$ cat src/rtl/bitstream_serializer_if.sv
// Upstream word handshake plus serial output bundle for bitstream_serializer.
// master = word source / bit sink, slave = the serializer itself.
interface bitstream_serializer_if #(
    parameter int WIDTH = 8
);
    logic [WIDTH-1:0] in_data;
    logic             in_valid;
    logic             in_ready;
    logic             dout;
    logic             dout_valid;
    logic             last_bit;
    logic             busy;

    modport master (
        output in_data, in_valid,
        input  in_ready, dout, dout_valid, last_bit, busy
    );

    modport slave (
        input  in_data, in_valid,
        output in_ready, dout, dout_valid, last_bit, busy
    );
endinterface

$ cat src/rtl/bitstream_serializer.sv
// MSB-first parallel-to-serial converter with a one-word holding register so
// consecutive words stream with no idle gap between them.
module bitstream_serializer #(
    parameter int WIDTH = 8
) (
    input  logic                   clk,
    input  logic                   reset,
    bitstream_serializer_if.slave  bus
);
    localparam int CW = $clog2(WIDTH);
    localparam logic [CW-1:0] CNT_LAST = CW'(WIDTH - 1);

    typedef enum logic {IDLE, SHIFT} state_t;

    state_t           state_q, state_d;
    logic [WIDTH-1:0] sr_q, sr_d;
    logic [WIDTH-1:0] hr_q, hr_d;
    logic             hr_full_q, hr_full_d;
    logic [CW-1:0]    cnt_q, cnt_d;
    logic             dout_q, dout_d;
    logic             dout_valid_q, dout_valid_d;
    logic             last_bit_q, last_bit_d;
    logic             accept;
    logic             final_bit;

    assign bus.in_ready   = ~hr_full_q & ~reset;
    assign accept         = bus.in_valid & bus.in_ready;
    assign final_bit      = (state_q == SHIFT) && (cnt_q == CNT_LAST);
    assign bus.dout       = dout_q;
    assign bus.dout_valid = dout_valid_q;
    assign bus.last_bit   = last_bit_q;
    assign bus.busy       = (state_q == SHIFT) | hr_full_q;

    always_comb begin
        state_d   = state_q;
        sr_d      = sr_q;
        hr_d      = hr_q;
        hr_full_d = hr_full_q;
        cnt_d     = cnt_q;
        case (state_q)
            IDLE: begin
                if (accept) begin
                    state_d = SHIFT;
                    sr_d    = bus.in_data;
                    cnt_d   = '0;
                end
            end
            SHIFT: begin
                if (!final_bit) begin
                    sr_d  = {sr_q[WIDTH-2:0], 1'b0};
                    cnt_d = cnt_q + CW'(1);
                    if (accept) begin
                        hr_d      = bus.in_data;
                        hr_full_d = 1'b1;
                    end
                end else if (hr_full_q) begin
                    // Word boundary: pending word takes over with no gap cycle.
                    sr_d      = hr_q;
                    hr_d      = '0;
                    hr_full_d = 1'b0;
                    cnt_d     = '0;
                end else if (accept) begin
                    sr_d  = bus.in_data;
                    cnt_d = '0;
                end else begin
                    state_d = IDLE;
                    sr_d    = '0;
                    cnt_d   = '0;
                end
            end
            default: state_d = IDLE;
        endcase
        // Outputs are registered from next-state so dout is 0 whenever idle.
        dout_valid_d = (state_d == SHIFT);
        dout_d       = dout_valid_d & sr_d[WIDTH-1];
        last_bit_d   = dout_valid_d && (cnt_d == CNT_LAST);
    end

    always_ff @(posedge clk) begin
        if (reset) begin
            state_q      <= IDLE;
            sr_q         <= '0;
            hr_q         <= '0;
            hr_full_q    <= 1'b0;
            cnt_q        <= '0;
            dout_q       <= 1'b0;
            dout_valid_q <= 1'b0;
            last_bit_q   <= 1'b0;
        end else begin
            state_q      <= state_d;
            sr_q         <= sr_d;
            hr_q         <= hr_d;
            hr_full_q    <= hr_full_d;
            cnt_q        <= cnt_d;
            dout_q       <= dout_d;
            dout_valid_q <= dout_valid_d;
            last_bit_q   <= last_bit_d;
        end
    end
endmodule

$ cat src/flat_wrapper.sv
// flat-port wrapper written by rule: the top's interface ports become plain ports
module bitstream_serializer_flat 
#(
    parameter int WIDTH = 8
)
  (clk, reset, bus_in_data, bus_in_valid, bus_in_ready, bus_dout, bus_dout_valid, bus_last_bit, bus_busy);
  bitstream_serializer_if #(.WIDTH(WIDTH)) bus_i ();
  input  logic clk;
  input  logic reset;
  input wire logic [$bits(bus_i.in_data)-1:0] bus_in_data;
  input wire logic [$bits(bus_i.in_valid)-1:0] bus_in_valid;
  output wire logic [$bits(bus_i.in_ready)-1:0] bus_in_ready;
  output wire logic [$bits(bus_i.dout)-1:0] bus_dout;
  output wire logic [$bits(bus_i.dout_valid)-1:0] bus_dout_valid;
  output wire logic [$bits(bus_i.last_bit)-1:0] bus_last_bit;
  output wire logic [$bits(bus_i.busy)-1:0] bus_busy;
  assign bus_i.in_data = bus_in_data;
  assign bus_i.in_valid = bus_in_valid;
  assign bus_in_ready = bus_i.in_ready;
  assign bus_dout = bus_i.dout;
  assign bus_dout_valid = bus_i.dout_valid;
  assign bus_last_bit = bus_i.last_bit;
  assign bus_busy = bus_i.busy;
  bitstream_serializer #(.WIDTH(WIDTH)) u_core (.clk(clk), .reset(reset), .bus(bus_i));
endmodule
$ cat config.mk
export PLATFORM = asap7
export DESIGN_NAME = bitstream_serializer_flat
export DESIGN_NICKNAME = d
export VERILOG_FILES = /design/src/rtl/bitstream_serializer_if.sv /design/src/rtl/bitstream_serializer.sv /design/src/flat_wrapper.sv
export SDC_FILE = /design/constraint.sdc
export NUM_CORES = 1
export LEC_CHECK = 0
export ABC_CLOCK_PERIOD_IN_PS = 480
export BUFFER_PORTS_ARGS = -buffer_cell BUFx3_ASAP7_75t_R
export CAP_MARGIN = 20
export CELL_PAD_IN_SITES_DETAIL_PLACEMENT = 1
export CELL_PAD_IN_SITES_GLOBAL_PLACEMENT = 1
export CORE_MARGIN = 1.5
export CORE_UTILIZATION = 41
export CORNER = WC
export CTS_CLUSTER_DIAMETER = 8
export DETAILED_ROUTE_END_ITERATION = 8
export PLACE_DENSITY_LB_ADDON = 0.1
export RECOVER_POWER = 100
export SLEW_MARGIN = 20
export SYNTH_ARGS = -nofsm -noshare
export SYNTH_HDL_FRONTEND = slang
export SYNTH_SLANG_ARGS = --single-unit
$ cat constraint.sdc
# times in ps, capacitances in fF
create_clock -name clk -period 480 [get_ports clk]
set_input_delay 144 -clock clk [delete_from_list [all_inputs] [get_ports clk]]
set_output_delay 144 -clock clk [all_outputs]
set_load 5 [all_outputs]
$ cat asap7_excerpts/config.mk
# Some lines of asap7/config.mk
# A value set with ?= is a default, which the design's own settings replace.
export DONT_USE_CELLS          = *x1p*_ASAP7* *xp*_ASAP7*
export DONT_USE_CELLS          += SDF* ICG*
export IO_PLACER_H             ?= M4
export IO_PLACER_V             ?= M5
export MIN_ROUTING_LAYER       ?= M2
export MIN_CLK_ROUTING_LAYER   ?= M4
export MAX_ROUTING_LAYER       ?= M7
$ cat asap7_excerpts/tech.lef
# Some lines of asap7/lef/asap7_tech_1x_201209.lef
LAYER M2
  TYPE ROUTING ;
  DIRECTION HORIZONTAL ;
  WIDTH 0.018 ;
  PITCH 0.045 0.036 ;
END M2
LAYER M3
  TYPE ROUTING ;
  DIRECTION VERTICAL ;
  PITCH 0.036 ;
  WIDTH 0.018 ;
END M3
LAYER M4
  TYPE ROUTING ;
  DIRECTION HORIZONTAL ;
  PITCH 0.048 ;
  WIDTH 0.024 ;
END M4
LAYER M5
  TYPE ROUTING ;
  DIRECTION VERTICAL ;
  PITCH 0.048 ;
  WIDTH 0.024 ;
END M5
LAYER M6
  TYPE ROUTING ;
  DIRECTION HORIZONTAL ;
  PITCH 0.064 ;
  WIDTH 0.032 ;
END M6
LAYER M7
  TYPE ROUTING ;
  DIRECTION VERTICAL ;
  PITCH 0.064 ;
  WIDTH 0.032 ;
  TYPE ROUTING ;
  DIRECTION VERTICAL ;
END M7
# Some lines of asap7/lef/asap7sc7p5t_28_R_1x_220121a.lef
SITE asap7sc7p5t
  CLASS CORE ;
  SIZE 0.054 BY 0.270 ;
END asap7sc7p5t
$ cat asap7_excerpts/setRC.tcl
# Some lines of asap7/setRC.tcl
# Resistance in kohm and capacitance in fF, per um of wire. Final timing uses extracted values instead.
set_layer_rc -layer M2 -resistance 4.62311E-02 -capacitance 1.84542E-01
set_layer_rc -layer M3 -resistance 3.63251E-02 -capacitance 1.53955E-01
set_layer_rc -layer M4 -resistance 2.03083E-02 -capacitance 1.89434E-01
set_layer_rc -layer M5 -resistance 1.93005E-02 -capacitance 1.71593E-01
set_layer_rc -layer M6 -resistance 1.18619E-02 -capacitance 1.76146E-01
set_layer_rc -layer M7 -resistance 1.25311E-02 -capacitance 1.47030E-01
set_wire_rc -signal -resistance 3.23151E-02 -capacitance 1.73323E-01
set_wire_rc -clock -resistance 5.13971E-02 -capacitance 1.44549E-01
$ cat asap7_excerpts/cells.lib
/* Excerpt of the cell library that the flow read, with its values unchanged. It holds, for a
   selection of cell families, the type with the most total area after synthesis of the first run.
   It also covers part of the worst setup path after layout of the first run. Delay tables are given
   for some arcs of that path, cut to the rows and columns near its slews and loads. The other
   tables are samples, cut to their first index points. All files have the units and conditions of
   the first. Other cells, attributes and tables are omitted. */
/* asap7/lib/NLDM/asap7sc7p5t_AO_RVT_SS_nldm_211120.lib.gz */
library (asap7sc7p5t_AO_RVT_SS_nldm_211120) {
  delay_model : table_lookup;
  capacitive_load_unit (1,ff);
  leakage_power_unit : "1pW";
  time_unit : "1ps";
  voltage_unit : "1V";
  input_threshold_pct_fall : 50;
  input_threshold_pct_rise : 50;
  nom_temperature : 100;
  nom_voltage : 0.63;
  output_threshold_pct_fall : 50;
  output_threshold_pct_rise : 50;
  slew_lower_threshold_pct_fall : 10;
  slew_lower_threshold_pct_rise : 10;
  slew_upper_threshold_pct_fall : 90;
  slew_upper_threshold_pct_rise : 90;
  operating_conditions (PVT_0P63V_100C) {
    process : 1;
    temperature : 100;
    voltage : 0.63;
  }
  cell (AOI221x1_ASAP7_75t_R) {
    area : 0.20412;
    leakage_power () {
      value : 1776.63;
    }
    pin (Y) {
      direction : output;
      function : "(!A1 * !B1 * !C) + (!A1 * !B2 * !C) + (!A2 * !B1 * !C) + (!A2 * !B2 * !C)";
    }
    pin (A1) {
      direction : input;
      capacitance : 0.820883;
    }
    pin (A2) {
      direction : input;
      capacitance : 0.775728;
    }
    pin (B1) {
      direction : input;
      capacitance : 0.822134;
    }
    pin (B2) {
      direction : input;
      capacitance : 0.782233;
    }
    pin (C) {
      direction : input;
      capacitance : 0.816621;
    }
  }
}
/* asap7/lib/NLDM/asap7sc7p5t_INVBUF_RVT_SS_nldm_220122.lib.gz */
library (asap7sc7p5t_INVBUF_RVT_SS_nldm_211120) {
  lu_table_template (delay_template_7x7_x1) {
    variable_1 : input_net_transition;
    variable_2 : total_output_net_capacitance;
  }
  cell (BUFx2_ASAP7_75t_R) {
    area : 0.0729;
    pin (Y) {
      direction : output;
      function : "A";
      timing () {
        related_pin : "A";
        timing_sense : positive_unate;
        timing_type : combinational;
        cell_rise (delay_template_7x7_x1) {
          index_1 ("20, 40");
          index_2 ("2.88, 5.76, 11.52");
          values ( \
            "35.1704, 44.8399, 63.53", \
            "41.9959, 51.6744, 70.2806" \
          );
        }
        cell_fall (delay_template_7x7_x1) {
          index_1 ("40, 80");
          index_2 ("2.88, 5.76");
          values ( \
            "44.6455, 52.5143", \
            "56.051, 64.2226" \
          );
        }
      }
    }
    pin (A) {
      direction : input;
      capacitance : 0.5065;
    }
  }
  cell (INVx1_ASAP7_75t_R) {
    area : 0.04374;
    leakage_power () {
      value : 707.158;
    }
    pin (Y) {
      direction : output;
      function : "!A";
    }
    pin (A) {
      direction : input;
      capacitance : 0.578766;
    }
  }
}
/* asap7/lib/NLDM/asap7sc7p5t_OA_RVT_SS_nldm_211120.lib.gz */
library (asap7sc7p5t_OA_RVT_SS_nldm_211120) {
  power_lut_template (power_template_7x7_x1) {
    variable_1 : input_transition_time;
    variable_2 : total_output_net_capacitance;
  }
  cell (OA21x2_ASAP7_75t_R) {
    area : 0.10206;
    leakage_power () {
      value : 2495.68;
    }
    pin (Y) {
      direction : output;
      function : "(A1 * B) + (A2 * B)";
      internal_power () {
        related_pin : "B";
        when : "(!A1 * A2)";
        rise_power (power_template_7x7_x1) {
          index_1 ("5, 10");
          index_2 ("1.44, 2.88, 5.76");
          values ( \
            "0.137654, 0.143701, 0.149335", \
            "0.135728, 0.141562, 0.147293" \
          );
        }
      }
    }
    pin (A1) {
      direction : input;
      capacitance : 0.513005;
    }
    pin (A2) {
      direction : input;
      capacitance : 0.542924;
    }
    pin (B) {
      direction : input;
      capacitance : 0.531608;
    }
  }
}
/* asap7/lib/NLDM/asap7sc7p5t_SEQ_RVT_SS_nldm_220123.lib */
library (asap7sc7p5t_SEQ_RVT_SS_nldm_220123) {
  lu_table_template (delay_template_7x7) {
    variable_1 : input_net_transition;
    variable_2 : total_output_net_capacitance;
  }
  power_lut_template (passive_power_template_7x1) {
    variable_1 : input_transition_time;
  }
  cell (DFFHQNx1_ASAP7_75t_R) {
    area : 0.2916;
    leakage_power () {
      value : 3148.24;
    }
    pin (QN) {
      direction : output;
      function : "IQN";
      timing () {
        related_pin : "CLK";
        timing_sense : non_unate;
        timing_type : rising_edge;
        cell_fall (delay_template_7x7) {
          index_1 ("20, 40, 80, 160");
          index_2 ("2.88, 5.76, 11.52");
          values ( \
            "95.7604, 114.813, 145.952", \
            "102.591, 121.647, 152.842", \
            "113.216, 132.27, 163.476", \
            "128.135, 147.19, 178.431" \
          );
        }
      }
    }
    pin (CLK) {
      direction : input;
      capacitance : 0.446638;
      internal_power () {
        when : "(!D * !QN)";
        fall_power (passive_power_template_7x1) {
          index_1 ("5, 10");
          values ( \
            "0.451302, 0.449199" \
          );
        }
      }
    }
    pin (D) {
      direction : input;
      capacitance : 0.524726;
    }
    ff (IQN,IQNN) {
      clocked_on : "CLK";
      next_state : "!D";
    }
  }
}
/* asap7/lib/NLDM/asap7sc7p5t_SIMPLE_RVT_SS_nldm_211120.lib.gz */
library (asap7sc7p5t_SIMPLE_RVT_SS_nldm_211120) {
  lu_table_template (delay_template_7x7_x1) {
    variable_1 : input_net_transition;
    variable_2 : total_output_net_capacitance;
  }
  cell (NAND2x1_ASAP7_75t_R) {
    area : 0.08748;
    pin (Y) {
      direction : output;
      function : "(!A) + (!B)";
      timing () {
        related_pin : "B";
        timing_sense : negative_unate;
        timing_type : combinational;
        cell_rise (delay_template_7x7_x1) {
          index_1 ("20, 40");
          index_2 ("0.72, 1.44");
          values ( \
            "17.548, 22.3197", \
            "23.1055, 29.3877" \
          );
        }
      }
    }
    pin (A) {
      direction : input;
      capacitance : 0.924899;
    }
    pin (B) {
      direction : input;
      capacitance : 0.924444;
    }
  }
  cell (OR3x1_ASAP7_75t_R) {
    area : 0.08748;
    leakage_power () {
      value : 1201.74;
    }
    pin (Y) {
      direction : output;
      function : "(A) + (B) + (C)";
    }
    pin (A) {
      direction : input;
      capacitance : 0.549179;
    }
    pin (B) {
      direction : input;
      capacitance : 0.510903;
    }
    pin (C) {
      direction : input;
      capacitance : 0.511424;
    }
  }
}
# After elaboration in Yosys (flattened, before gate mapping)
# Cells that the tools add are included.
# W data, S select, Z words.
dict set report totals {
  regBits 23
  wordCells 42
}
dict set report op_classes {
  add_sub_neg 1
  eq_ne 4
  mux 17
  n_bitwise 7
  n_reduce_logical 5
}
# op count
set ops {}
lappend ops {{$mux W8} 7}
lappend ops {{$pmux W8 S2} 1}
lappend ops {{$eq A3 B3 Y1 const B} 2}
lappend ops {{$mux W3} 2}
lappend ops {{$pmux W3 S2} 1}
lappend ops {{$mux W1} 5}
lappend ops {{$ne A2 B1 Y1 const B} 2}
lappend ops {{$add A3 B1 Y3 const B} 1}
lappend ops {{$and A1 B1 Y1} 3}
lappend ops {{$not A1 Y1} 3}
lappend ops {{$reduce_and A3 Y1} 1}
lappend ops {{$logic_and A1 B1 Y1} 2}
lappend ops {{$pmux W1 S2} 1}
lappend ops {{$reduce_and A2 Y1} 1}
lappend ops {{$reduce_bool A2 Y1} 1}
lappend ops {{$or A1 B1 Y1} 1}

# Logic depth before layout (Yosys ltp)
# Gate-level depths: netlist of the first run.
dict set report depth {
  depth_word 8
  mapped_depth 6
  depth_no_buf 4
}

# Worst setup path before layout of the first run
# No wires, ideal clock.
dict set report synth_path {
  path_kind {in2out}
  startpoint {input port reset}
  endpoint {output port bus_in_ready}
  arrival_time_ps 352.4
  slack_ps -16.4
  stages 5
  n_path_buf 3
  cell_sequence {BUFx2 > INVx2 > BUFx2 > BUFx2 > AND2x2}
}
dict set report synth_via {
  elab_chain_len 2
}
# item line
set synth_lines {}
lappend synth_lines {{from (decl)} flat_wrapper.sv:9} ;# input logic reset;
lappend synth_lines {{$not A1 Y1} bitstream_serializer.sv:26} ;# assign bus.in_ready = ~hr_full_q & ~reset;
lappend synth_lines {{$and A1 B1 Y1} bitstream_serializer.sv:26}
lappend synth_lines {{to (decl)} flat_wrapper.sv:12} ;# output wire logic [$bits(bus_i.in_ready)-1:0] bus_in_ready;
# Every way passes these cells.

# Final worst setup path of the first run
dict set report layout_path {
  startpoint {register u_core.hr_full_q}
  endpoint {output port bus_busy}
}
dict set report layout_via {
  elab_chain_len 1
}
# item line
set layout_lines {}
lappend layout_lines {{from (decl)} bitstream_serializer.sv:18} ;# logic hr_full_q, hr_full_d;
lappend layout_lines {{from (signal assigned)} bitstream_serializer.sv:93} ;# hr_full_q <= hr_full_d;
lappend layout_lines {{$or A1 B1 Y1} bitstream_serializer.sv:32} ;# assign bus.busy = (state_q == SHIFT) | hr_full_q;
lappend layout_lines {{to (decl)} flat_wrapper.sv:16} ;# output wire logic [$bits(bus_i.busy)-1:0] bus_busy;
# Every way passes these cells.

# The excerpt's cells in the synthesized netlist of the first run
# cell count total_area_um2
set synth_cell_usage {}
lappend synth_cell_usage {DFFHQNx1 23 6.707}
lappend synth_cell_usage {OA21x2 14 1.429}
lappend synth_cell_usage {AOI221x1 6 1.225}
lappend synth_cell_usage {OR3x1 14 1.225}
lappend synth_cell_usage {INVx1 25 1.094}
lappend synth_cell_usage {BUFx2 10 0.729}
lappend synth_cell_usage {NAND2x1 3 0.262}
lappend synth_cell_usage {{types not in the excerpt (18)} 55 5.774}
lappend synth_cell_usage {total 150 18.444}

# Slew, load and delay along the final worst setup path of the first run
# Loads are pin plus wire capacitance. Wire resistance can move a delay away from a plain table lookup.
dict set report layout_launch {
  path_kind {reg2out}
  launch_clock_arrival_ps 72.1
}
# cell arc edge_in_out wire_delay_in_ps input_slew_ps load_cap_fF cell_delay_ps
set layout_arcs {}
lappend layout_arcs {DFFHQNx1 {CLK to QN} {rise to fall} 0.0 60.8 4.07 115.8}
lappend layout_arcs {BUFx2 {A to Y} {fall to fall} 0.4 68.4 4.29 56.5}
lappend layout_arcs {NAND2x1 {B to Y} {fall to rise} 0.5 31.4 0.54 19.3}
lappend layout_arcs {BUFx2 {A to Y} {rise to rise} 0.0 31.0 5.24 46.5}
dict set report layout_path_end {
  arrival_time_ps 311.9
  required_time_ps 336.0
  slack_ps 24.1
}

==> flow_summary.ini, run 1 <==
[timing]
setup_tns_ps = 0
final-setup-viol-count = 0
fin_crit_sh = 0.9498
slew_violations = 0
maxSlewHeadroom = 0.6391
clock.fmax_mhz = 2193
min_period_ps = 455.9
hold_violations = 0
rsz0062_at_grt = false
worstMarginPinSlew_ps = 115.5
skew_ps = 6.923

[clock_network]
path_clk_slew_ps = 61
cts_buffer_depth = 2
cts_tree = done
cts_buffers = 3
htreeDepth = 1
cts_root_buf = BUFx2
clkLatencyLatePin_ps = 72
cts_setup_buffers = 0
clock_sinks = 23
ctsHoldBuffers = 0
cts_resized = 0

[placement]
place.gp.congestion = 0.4859
hpwl_um = 280.6
port_buffers = 15
place_area_sq_um = 20.69

[synthesis]
synth_comb_area_leader = compound AO/OA/AOI/OAI gates
synth-seq-cells = 23
yosysUniqueCellTypes = 25
synth-xor-area-share = 0.008696
yosysTopAreaCell = DFFHQNx1
avgSynthCellArea_sq_um = 0.1230
yosys_warnings = 1
netlist.area_leader.share = 0.3636
yosys.area_share.simple = 0.2166
ys.flop_type = DFFHQNx1
synth_compound_area_frac = 0.2996
synth.top_cells.by_count = INVx1, DFFHQNx1, OA21x2, OR3x1, BUFx2
synthAdderAreaFrac = 0
synthMostInstantiatedCell = INVx1
async_flop_share = 0
yosysSeqAreaShare = 0.3636
synthesis.nets = 161
synthCells = 150
syn-cell-area_sq_um = 18.44
ys_top_cells_by_area = DFFHQNx1, OA21x2, AOI221x1, OR3x1, AO33x2

[routing]
wl_m4_um = 19
dr.pass1.iters = 4
drtIter0Drc = 21
wirelength_m2_um = 173
drc = 0
wire_per_inst_um = 1.771
ant_nets = 0
vias = 1308
drt-total-wl_um = 372
m3_length_um = 171
via_per_inst = 6.229

[floorplanning]
initial_utilization = 0.4285
coreArea_sq_um = 43.04
top_level_ports = 16
fp.dieW_um = 9.707
dieArea_sq_um = 94.23
rows = 24
die_y_um = 9.707

[power_and_ir_drop]
seqPwrFrac = 0.557
p_switching_uw = 25.98
p_per_area_nw_per_um2 = 4353
comb_power_share = 0.222
p_int_uw = 64.42
p_sw_frac = 0.2867
clkPwrFrac = 0.220
ir_drop_mv = 0.8275
leakage_uw = 0.2270

[critical_path]
critPathKind = flop to output port
crit_path_frequent_cell = BUFx2
critPathMaxFanout = 7
cpPeakStageDelay_ps = 116
path_delay_family = flip-flops
crit_path_top_delay_cell = DFFHQNx1
crit_chain = BUFx2 -> NAND2x1 -> BUFx2
startpoint_type = flop
critPathCaptureType = output port
crit_arrival_ps = 312
critPathBufInv = 2
cp.required_ps = 336

[layout]
antenna_cells = 0
area_delta_synth_final_pct = 12.88
finish.utilization = 0.4837
regArea_sq_um = 6.707
fin_nets = 174
drive_above_1_share = 0.3827
n_fill_cell = 301
stdcell_area_sq_um = 20.82
multiInputGateArea_sq_um = 9.667

[grt]
grt_util_all_layers = 0.04857
grt_pass1_vias = 1300
grt_overflow_total = 0
grt_pass1_wl_um = 620
grt_max_degree = 18

[run_status]
status = finished, final reports clean

[worst_hold_path]
hold_path_class = flop to flop

[job]
maxCapViolCount = 0
## per-stage QoR
stage,instances,setup slack (ps),power (uW),hold WS (ps)
6_report,210,24.10,90.62,86.38
5_1_grt,210,6.238,93.54,87.97
4_1_cts,210,24.70,92.07,87.32
3_5_place_dp,206,53.56,73.13,85.71
3_3_place_gp,206,54.28,72.96,86.10
2_1_floorplan,150,3.011,69.13,81.61
## flip-flops by register name (all words and copies together), names as in the netlist
register,flops
u_core.bus.dout,1
u_core.cnt_q,3
u_core.hr_q,8
u_core.sr_q,8
u_core.state_q,1
u_core.hr_full_q,1
u_core.bus.last_bit,1
## per-layer routing
metal  vias up  track usage  share of wire
M6           0            0              0
M3          37      0.08939           0.46
M5           0      0.01388          0.024
M1         552            -              -
M7           -            0              0
M4          12      0.01676          0.051
M2         707       0.1158           0.47
## path summary, 6_finish.rpt
| path | from | end | slack [ps] | depth (start not counted) |
|---|---|---|---|---|
| worst max-delay path | u_core.hr_full_q | bus_busy | 24 | 3 |
| worst min-delay path | u_core.sr_q[6] | u_core.sr_q[6] | 86 | 1 |
| worst max register to register | u_core.cnt_q[0] | u_core.hr_q[4] | 85 | 4 |
| worst min register to register | u_core.sr_q[6] | u_core.sr_q[6] | 86 | 1 |
## cells by family (layout without fill, tap and decap cells)
family                 after synthesis  in the layout
AO/OA/AOI/OAI                       44             44
AND/OR/NAND/NOR                     44             44
buffers and inverters               38             50
flip-flops                          23             23
XOR/XNOR                             1              1
## placed cells by master (no fill, tap or decap), drive strengths merged
master | Yosys | layout
NOR3 | 1 | 1
AOI211 | 1 | 1
AO21 | 8 | 8
NAND2 | 3 | 3
OR2 | 6 | 6
DFFHQN | 23 | 23
AOI21 | 1 | 1
OA211 | 1 | 1
OAI21 | 3 | 3
AND3 | 10 | 10
AO33 | 8 | 8
OR3 | 14 | 14
OR5 | 1 | 1
OR4 | 2 | 2
AND2 | 7 | 7
AO32 | 1 | 1
AOI221 | 6 | 6
XOR2 | 1 | 1
OA21 | 14 | 14
BUF | 12 | 24
INV | 26 | 26
AO22 | 1 | 1
## area by class of cell
type	count	share of cell area
clock buffers	4	0.01401
inverters	26	0.05532
multi-input cells	89	0.4643
flip-flops and latches	23	0.3221
well taps	48	0.06723
repair buffers	20	0.07703
## power by group through the flow
| stage | Combinational (uW) | Clock [uW] | Sequential (uW) |
|---|---|---|---|
| 2_1_floorplan | 17.4 | 0 | 51.7 |
| 3_5_place_dp | 20.7 | 0 | 52.4 |
| 6_report | 20.1 | 20.0 | 50.5 |
| 4_1_cts | 20.8 | 20.7 | 50.5 |
| 3_3_place_gp | 20.6 | 0 | 52.3 |
| 5_1_grt | 21.2 | 21.6 | 50.8 |
(Power assumes the default switching activity.)
==> run 2, diff against run 1 <==
--- a/config.mk
+++ b/config.mk
@@ -18,3 +18,3 @@
 export PLACE_DENSITY_LB_ADDON = 0.1
-export RECOVER_POWER = 100
+export RECOVER_POWER = 50
 export SLEW_MARGIN = 20
--- a/constraint.sdc
+++ b/constraint.sdc
@@ -4,2 +4,2 @@
 set_output_delay 144 -clock clk [all_outputs]
-set_load 5 [all_outputs]
+set_load 1 [all_outputs]
==> run 2 against run 1 <==
  * Register-to-register slack improved by 10 ps
  * Worst hold slack got worse by 0.094 ps
  * Total power decreased by 0.60%
  * Combinational power decreased by 4%
==> flow_summary.ini, run 2 (same netlist as run 1, synthesis figures left out) <==
[floorplanning]
rows = 24
coreArea_sq_um = 43.04
initial_utilization = 0.4285
dieArea_sq_um = 94.23
fp.dieW_um = 9.707
die_y_um = 9.707
top_level_ports = 16

[routing]
ant_nets = 0
drtIter0Drc = 13
dr.pass1.iters = 4
vias = 1359
drc = 0
drt-total-wl_um = 375
via_per_inst = 6.471
wire_per_inst_um = 1.786

[timing]
worstMarginPinSlew_ps = 116.9
fin_crit_sh = 0.9196
rsz0062_at_grt = false
hold_violations = 0
whs_ps = 86.29
final-setup-viol-count = 0
setup_tns_ps = 0
maxSlewHeadroom = 0.6347
clock.fmax_mhz = 2266
slew_violations = 0
skew_ps = 6.294
min_period_ps = 441.4

[grt]
grt_pass1_vias = 1316
grt_pass1_wl_um = 620
grt_util_all_layers = 0.04965
grt_max_degree = 18
grt_overflow_total = 0

[layout]
mostFrequentLayoutCells = INVx1, DFFHQNx1, OR3x1, OA21x2, BUFx3
area_delta_synth_final_pct = 13.28
antenna_cells = 0
largest_registers = u_core.hr_q: 8 flops, u_core.sr_q: 8 flops, u_core.cnt_q: 3 flops
finalNonFillerCells = 210
fin_nets = 174
mostFrequentLayoutCell = INVx1
drive_above_1_share = 0.3951

[clock_network]
clkLatencyLatePin_ps = 73
cts_buffers = 3
path_clk_slew_ps = 61
clock_sinks = 23
cts_buffer_depth = 2
htreeDepth = 1
ctsHoldBuffers = 0
cts_tree = done
cts_root_buf = BUFx2

[job]
maxCapViolCount = 0

[critical_path]
critPathMaxFanout = 10
startpoint_type = flop
cp.required_ps = 336
reg2reg_to = u_core.sr_q[7]
crit_arrival_ps = 297
critPathCaptureType = output port
startpoint = u_core.hr_full_q
timing.rr.start = u_core.state_q
crit_end = bus_in_ready
critPathKind = flop to output port
worst-r2r-cell-count = 5
ff2ff_setup_slack_ps = 96

[power_and_ir_drop]
leakage_uw = 0.2297
p_per_area_nw_per_um2 = 4311
ir_drop_mv = 0.8170

[placement]
dp_cells = 206
place.gp.congestion = 0.4896
hpwl_um = 291.6
port_buffers = 15

[run_status]
status = finished, final reports clean

[worst_hold_path]
hold_path_class = flop to flop
run 2: per-stage QoR:
stage | total power [uW] | setup slack [ps] | utilization | cell area [sq um]
after floorplan | 68.01 | 7.571 | - | 18.46
after global placement | 71.74 | 65.69 | 0.4790 | 20.62
after detailed placement | 71.83 | 62.47 | 0.4790 | 20.62
after CTS | 90.56 | 34.29 | 0.4861 | 20.92
after global routing | 93.01 | 25.11 | 0.4854 | 20.89
final | 90.07 | 38.60 | 0.4854 | 20.89
run 2: what timing repair did:
action / CTS / global route
setup buffers: 0 / 0
setup endpoints to repair: 1 / 0
resized for setup: 1 / 0
run 2: worst min-delay path by stage:
stage	startpoint	end	slack, ps	cells after the start
floorplan	u_core.sr_q[6]	u_core.sr_q[6]	82	1
global placement	u_core.sr_q[6]	u_core.sr_q[6]	86	1
detailed placement	u_core.sr_q[6]	u_core.sr_q[6]	86	1
CTS	u_core.sr_q[6]	u_core.sr_q[6]	87	1
global route	u_core.sr_q[6]	u_core.sr_q[6]	90	1
finish	u_core.sr_q[6]	u_core.sr_q[6]	86	1
run 2: layout make-up:
cell class,count,area [sq um]
flip-flops and latches,23,6.707
repair buffers,20,1.648
well taps,48,1.400
clock buffers,4,0.2916
inverters,26,1.166
multi-input cells,89,9.681
fillers,322,22.15
run 2: critical path, stage by stage (launching register included):
cell and delay (ps):
DFFHQNx1 100, BUFx2 56, AND2x2 40, BUFx3 27
run 2: layer usage:
metal / vias up / wire (um) / track usage
M3: 47 / 179 / 0.09773
M2: 748 / 166 / 0.1107
M4: 12 / 22 / 0.01844
M1: 552 / - / -
M5: 0 / 8 / 0.01302
M7: - / 0 / 0
M6: 0 / 0 / 0
run 2: power breakdown:
part	internal (uW)	switching [uW]	leakage [uW]	total, uW
sequential	48.3	2.14	0.0615	50.5
combinational	9.67	9.51	0.164	19.3
clock	6.63	13.6	0.00377	20.2
